==> src/rtl/instruction_fetch_unit.sv <==
// Fetch stage: owns the PC, captures instruction words into a one-deep
// instruction register with valid/ready hand-off, branch redirect and halt.
module instruction_fetch_unit #(
  parameter int                    ADDR_WIDTH  = 4,
  parameter int                    DATA_WIDTH  = 16,
  parameter logic [ADDR_WIDTH-1:0] RESET_PC    = '0,
  parameter logic [3:0]            HALT_OPCODE = 4'hF,
  parameter int                    COUNT_WIDTH = 8
) (
  input  logic                   clk,
  input  logic                   clr,
  output logic [ADDR_WIDTH-1:0]  instruction_address,
  input  logic [DATA_WIDTH-1:0]  instruction_data,
  input  logic                   branch_valid,
  input  logic [ADDR_WIDTH-1:0]  branch_target,
  output logic [DATA_WIDTH-1:0]  ir_data,
  output logic [ADDR_WIDTH-1:0]  ir_pc,
  output logic                   ir_valid,
  input  logic                   ir_ready,
  output logic                   halted,
  output logic [COUNT_WIDTH-1:0] fetch_count
);

  typedef enum logic {S_RUN = 1'b0, S_HALT = 1'b1} state_t;

  localparam logic [ADDR_WIDTH-1:0]  PC_ONE  = {{(ADDR_WIDTH-1){1'b0}}, 1'b1};
  localparam logic [COUNT_WIDTH-1:0] CNT_ONE = {{(COUNT_WIDTH-1){1'b0}}, 1'b1};

  state_t                 state_q, state_d;
  logic [ADDR_WIDTH-1:0]  pc_q, pc_d;
  logic [DATA_WIDTH-1:0]  ir_data_q, ir_data_d;
  logic [ADDR_WIDTH-1:0]  ir_pc_q, ir_pc_d;
  logic                   ir_valid_q, ir_valid_d;
  logic [COUNT_WIDTH-1:0] count_q, count_d;
  logic                   slot_free_s;
  logic                   is_halt_s;

  assign slot_free_s = ~ir_valid_q | ir_ready;
  assign is_halt_s   = (instruction_data[DATA_WIDTH-1:DATA_WIDTH-4] == HALT_OPCODE);

  // State register with synchronous reset
  always_ff @(posedge clk) begin
    if (clr) begin
      state_q    <= S_RUN;
      pc_q       <= RESET_PC;
      ir_data_q  <= '0;
      ir_pc_q    <= '0;
      ir_valid_q <= 1'b0;
      count_q    <= '0;
    end else begin
      state_q    <= state_d;
      pc_q       <= pc_d;
      ir_data_q  <= ir_data_d;
      ir_pc_q    <= ir_pc_d;
      ir_valid_q <= ir_valid_d;
      count_q    <= count_d;
    end
  end

  // Next-state logic: branch beats capture beats hold
  always_comb begin
    state_d    = state_q;
    pc_d       = pc_q;
    ir_data_d  = ir_data_q;
    ir_pc_d    = ir_pc_q;
    ir_valid_d = ir_valid_q;
    count_d    = count_q;
    if (branch_valid) begin
      pc_d       = branch_target;
      ir_valid_d = 1'b0;
      state_d    = S_RUN;
    end else begin
      case (state_q)
        S_RUN: begin
          if (slot_free_s) begin
            ir_data_d  = instruction_data;
            ir_pc_d    = pc_q;
            ir_valid_d = 1'b1;
            if (count_q != {COUNT_WIDTH{1'b1}}) begin
              count_d = count_q + CNT_ONE;
            end else begin
              count_d = count_q;
            end
            // A halt word is still handed to decode, but the PC stays on it
            if (is_halt_s) begin
              state_d = S_HALT;
            end else begin
              pc_d = pc_q + PC_ONE;
            end
          end else begin
            ir_valid_d = ir_valid_q;
          end
        end
        S_HALT: begin
          if (ir_valid_q && ir_ready) begin
            ir_valid_d = 1'b0;
          end else begin
            ir_valid_d = ir_valid_q;
          end
        end
        default: begin
          state_d = S_RUN;
        end
      endcase
    end
  end

  assign instruction_address = pc_q;
  assign ir_data             = ir_data_q;
  assign ir_pc               = ir_pc_q;
  assign ir_valid            = ir_valid_q;
  assign halted              = (state_q == S_HALT);
  assign fetch_count         = count_q;

endmodule

==> config.mk <==
export PLATFORM = asap7
export DESIGN_NAME = instruction_fetch_unit
export DESIGN_NICKNAME = d
export VERILOG_FILES = /design/src/rtl/instruction_fetch_unit.sv
export SDC_FILE = /design/constraint.sdc
export NUM_CORES = 1
export LEC_CHECK = 0
export BUFFER_PORTS_ARGS = -buffer_cell BUFx2_ASAP7_75t_R
export CAP_MARGIN = 25
export CORE_MARGIN = 1
export CORE_UTILIZATION = 55
export CORNER = BC
export DETAILED_ROUTE_END_ITERATION = 10
export GPL_TIMING_DRIVEN = 1
export PLACE_DENSITY = 0.89
export SLEW_MARGIN = 30
export SYNTH_ARGS = -nofsm -noshare
export SYNTH_HDL_FRONTEND = slang
export SYNTH_SLANG_ARGS = --single-unit
==> constraint.sdc <==
# times in ps, capacitances in fF
create_clock -name clk -period 330 [get_ports clk]
set_input_delay 49.5 -clock clk [delete_from_list [all_inputs] [get_ports clk]]
set_output_delay 49.5 -clock clk [all_outputs]
set_load 2 [all_outputs]
==> results.py <==
metrics = {
    "logic_synthesis": {
        "ys_seq_area_share_pct": 44.9,
        "synthArstFlopShare_pct": 0,
        "synth.top_cell.area_share_pct": 44.9,
        "synthTopCellsByCount": "37 x INVx1, 34 x DFFHQNx1, 24 x OR3x1",
        "synth.avg_cell_area_sq_um": 0.126,
        "synth_most_common_cell": "INVx1",
        "synthDistinctLibCells": 21,
        "synthFlopType": "DFFHQNx1",
        "netlist_instances": 175,
        "yosys-top-cells-area": "DFFHQNx1 45%, OA211x2 12%, OR3x1 9.5%, INVx1 7.3%, OA21x2 5.1%",
        "yosys.area.top_type": "DFFHQNx1",
        "synth_nets": 199,
        "synth-seq-cells": 34,
        "syn_area_sq_um": 22.1,
        "yosysWarnings": 1,
    },
    "detailed_routing": {
        "via_count": 1744,
        "wl_m3_um": 181,
        "m4_length_um": 51,
        "viasPerCell": 6.44,
        "drc": 0,
        "wl_per_cell_um": 1.52,
        "wl_m2_um": 149,
        "drt_first_pass_iters": 4,
        "ant_nets": 0,
        "routed_wl_um": 413,
        "drtIter0Drc": 24,
    },
    "timing": {
        "min_period_ps": 210,
        "worst_pin_slew_ps": 124,
        "hold_viol_final": 0,
        "setup_slack_ps": 120,
        "relSlewSlack_pct": 61.2,
        "rsz0062_at_grt": "no",
        "max_freq_mhz": 4760,
        "min_period_over_period_pct": 63.7,
        "final-setup-viol-count": 0,
        "fin_skew_ps": 2.76,
        "setup_tns_ps": 0,
        "report.final.slew_viol_count": 0,
    },
    "floorplan": {
        "die_area_sq_um": 69.5,
        "coreArea_sq_um": 38.9,
        "die_h_um": 8.34,
        "ios": 58,
        "start_util_pct": 56.7,
        "rows": 23,
        "die_x_um": 8.34,
    },
    "placement": {
        "place_inst": 265,
        "io_buffers": 57,
        "pre_cts_slack_ps": 103,
        "dp_hpwl_um": 307,
        "place_congestion": 0.509,
    },
    "hold_path": {
        "hp-class": "input pin to flop",
    },
    "cts": {
        "cts_resized": 0,
        "cts_buffers": 5,
        "path_clk_slew_ps": 22,
        "tritoncts": "done",
        "htreeDepth": 2,
        "postCtsSetupRepairBufs": 0,
        "cts-hold-fix-buffers": 0,
        "cts.sinks": 34,
        "root_buffer": "BUFx2",
        "clock_path_buffers": 2,
        "clk_latency_ps": 37,
    },
    "critical_path": {
        "critPathSlowestCell": "NOR2x1",
        "crit_arrival_ps": 239,
        "path_max_fanout": 27,
        "worstSetupPathType": "flop to flop",
        "start_kind": "flop",
        "slowest_delay_ps": 58,
        "cp.required_ps": 359,
        "worstPathCellList": "OAI21x1 -> BUFx3 -> NOR2x1 -> AND4x1 -> OA21x2",
        "crit_path_end_kind": "flop",
    },
    "run_status": {
        "status": "completed",
    },
    "layout": {
        "nets": 250,
        "diodes": 0,
        "drive_gt1_share_pct": 44.4,
        "syn2layout_area_growth_pct": 22.5,
        "stdcell_count": 271,
    },
    "grt": {
        "grt_pass1_vias": 1663,
        "grt_max_degree": 31,
        "overflow": 0,
        "track_usage_pct": 7.75,
        "grt_pass1_wl_um": 689,
    },
    "power_and_ir_drop": {
        "ir_drop_mv": 3.48,
        "power_density_nw_per_um2": 11400,
        "power.leakage_nw": 15.8,
    },
    "run": {
        "cap_viol_max_count": 0,
    },
}
metrics by stage:
stage / cell area (sq um) / power (mW) / hold slack [ps] / utilization (%)
2_1_floorplan: 22.1 / 0.219 / 40.3 / -
3_3_place_gp: 26.6 / 0.239 / 41.7 / 68.3
3_5_place_dp: 26.6 / 0.239 / 42.1 / 68.3
4_1_cts: 27.0 / 0.310 / 21.4 / 69.5
5_1_grt: 27.0 / 0.317 / 20.5 / 69.5
6_report: 27.0 / 0.309 / 22.2 / 69.5
path summary, 6_finish.rpt:
| check | cells after the start | start | slack, ps | endpoint |
|---|---|---|---|---|
| setup reg to reg | 5 | ir_valid$_SDFFE_PP0P_ | 120 | fetch_count[3]$_SDFFE_PP0P_ |
| hold reg to reg | 1 | fetch_count[7]$_SDFFE_PP0P_ | 42 | fetch_count[7]$_SDFFE_PP0P_ |
| setup / recovery | 5 | ir_valid$_SDFFE_PP0P_ | 120 | fetch_count[3]$_SDFFE_PP0P_ |
| hold / removal | 2 | clr | 22 | instruction_address[0]$_SDFFE_PP0P_ |
layout by cell type, fill, tap and decap left out, types with 2 or more instances in the layout:
cell type | Yosys | layout
OR4x1 | 5 | 5
AOI21x1 | 3 | 3
OR5x1 | 2 | 2
NAND2x1 | 2 | 2
OR3x1 | 24 | 24
XNOR2x2 | 2 | 2
NOR3x1 | 2 | 2
BUFx2 | 13 | 62
NOR2x1 | 5 | 5
DFFHQNx1 | 34 | 34
OA21x2 | 11 | 11
INVx1 | 37 | 37
AND3x1 | 2 | 2
OA211x2 | 22 | 22
OAI21x1 | 4 | 4
AND4x1 | 2 | 2
layer usage:
metal | track usage [%] | share of wire [%] | up-vias
M2 | 16.4 | 36 | 884
M7 | 0 | 0 | -
M4 | 4.30 | 12 | 40
M3 | 13.7 | 44 | 131
M6 | 0 | 0 | 0
M1 | - | - | 689
M5 | 4.00 | 7.3 | 0
power by group:
| part | internal (mW) | switching [mW] |
|---|---|---|
| clock | 0.0278 | 0.0484 |
| sequential | 0.166 | 0.00476 |
| combinational | 0.0325 | 0.0302 |
| total | 0.226 | 0.0834 |
state kept, by name (all words and copies together), names as in the netlist:
signal / flops
ir_data: 16
halted: 1
instruction_address: 4
ir_pc: 4
ir_valid: 1
fetch_count: 8
layout make-up:
| class | instances | area, sq um |
|---|---|---|
| clock buffer | 6 | 0.481 |
| fill | 221 | 11.9 |
| inverter | 37 | 1.62 |
| multi-input combinational | 90 | 9.45 |
| sequential | 34 | 9.91 |
| tap | 46 | 1.34 |
| timing repair buffer | 58 | 4.24 |
critical path, delay by kind of cell (launching register included):
family | cells | cell delay [ps]
compound gates | 2 | 26
buf+inv | 1 | 29
flops | 1 | 50
simple gates | 2 | 92
cells by family after synthesis:
| kind of cell | share of synthesized area, % |
|---|---|
| AO/OA/AOI/OAI | 22.1 |
| XOR/XNOR | 1.45 |
| buffers and inverters | 12.3 |
| flip-flops | 44.9 |
| AND/OR/NAND/NOR | 19.2 |
Power figures use the tool's default switching activity.
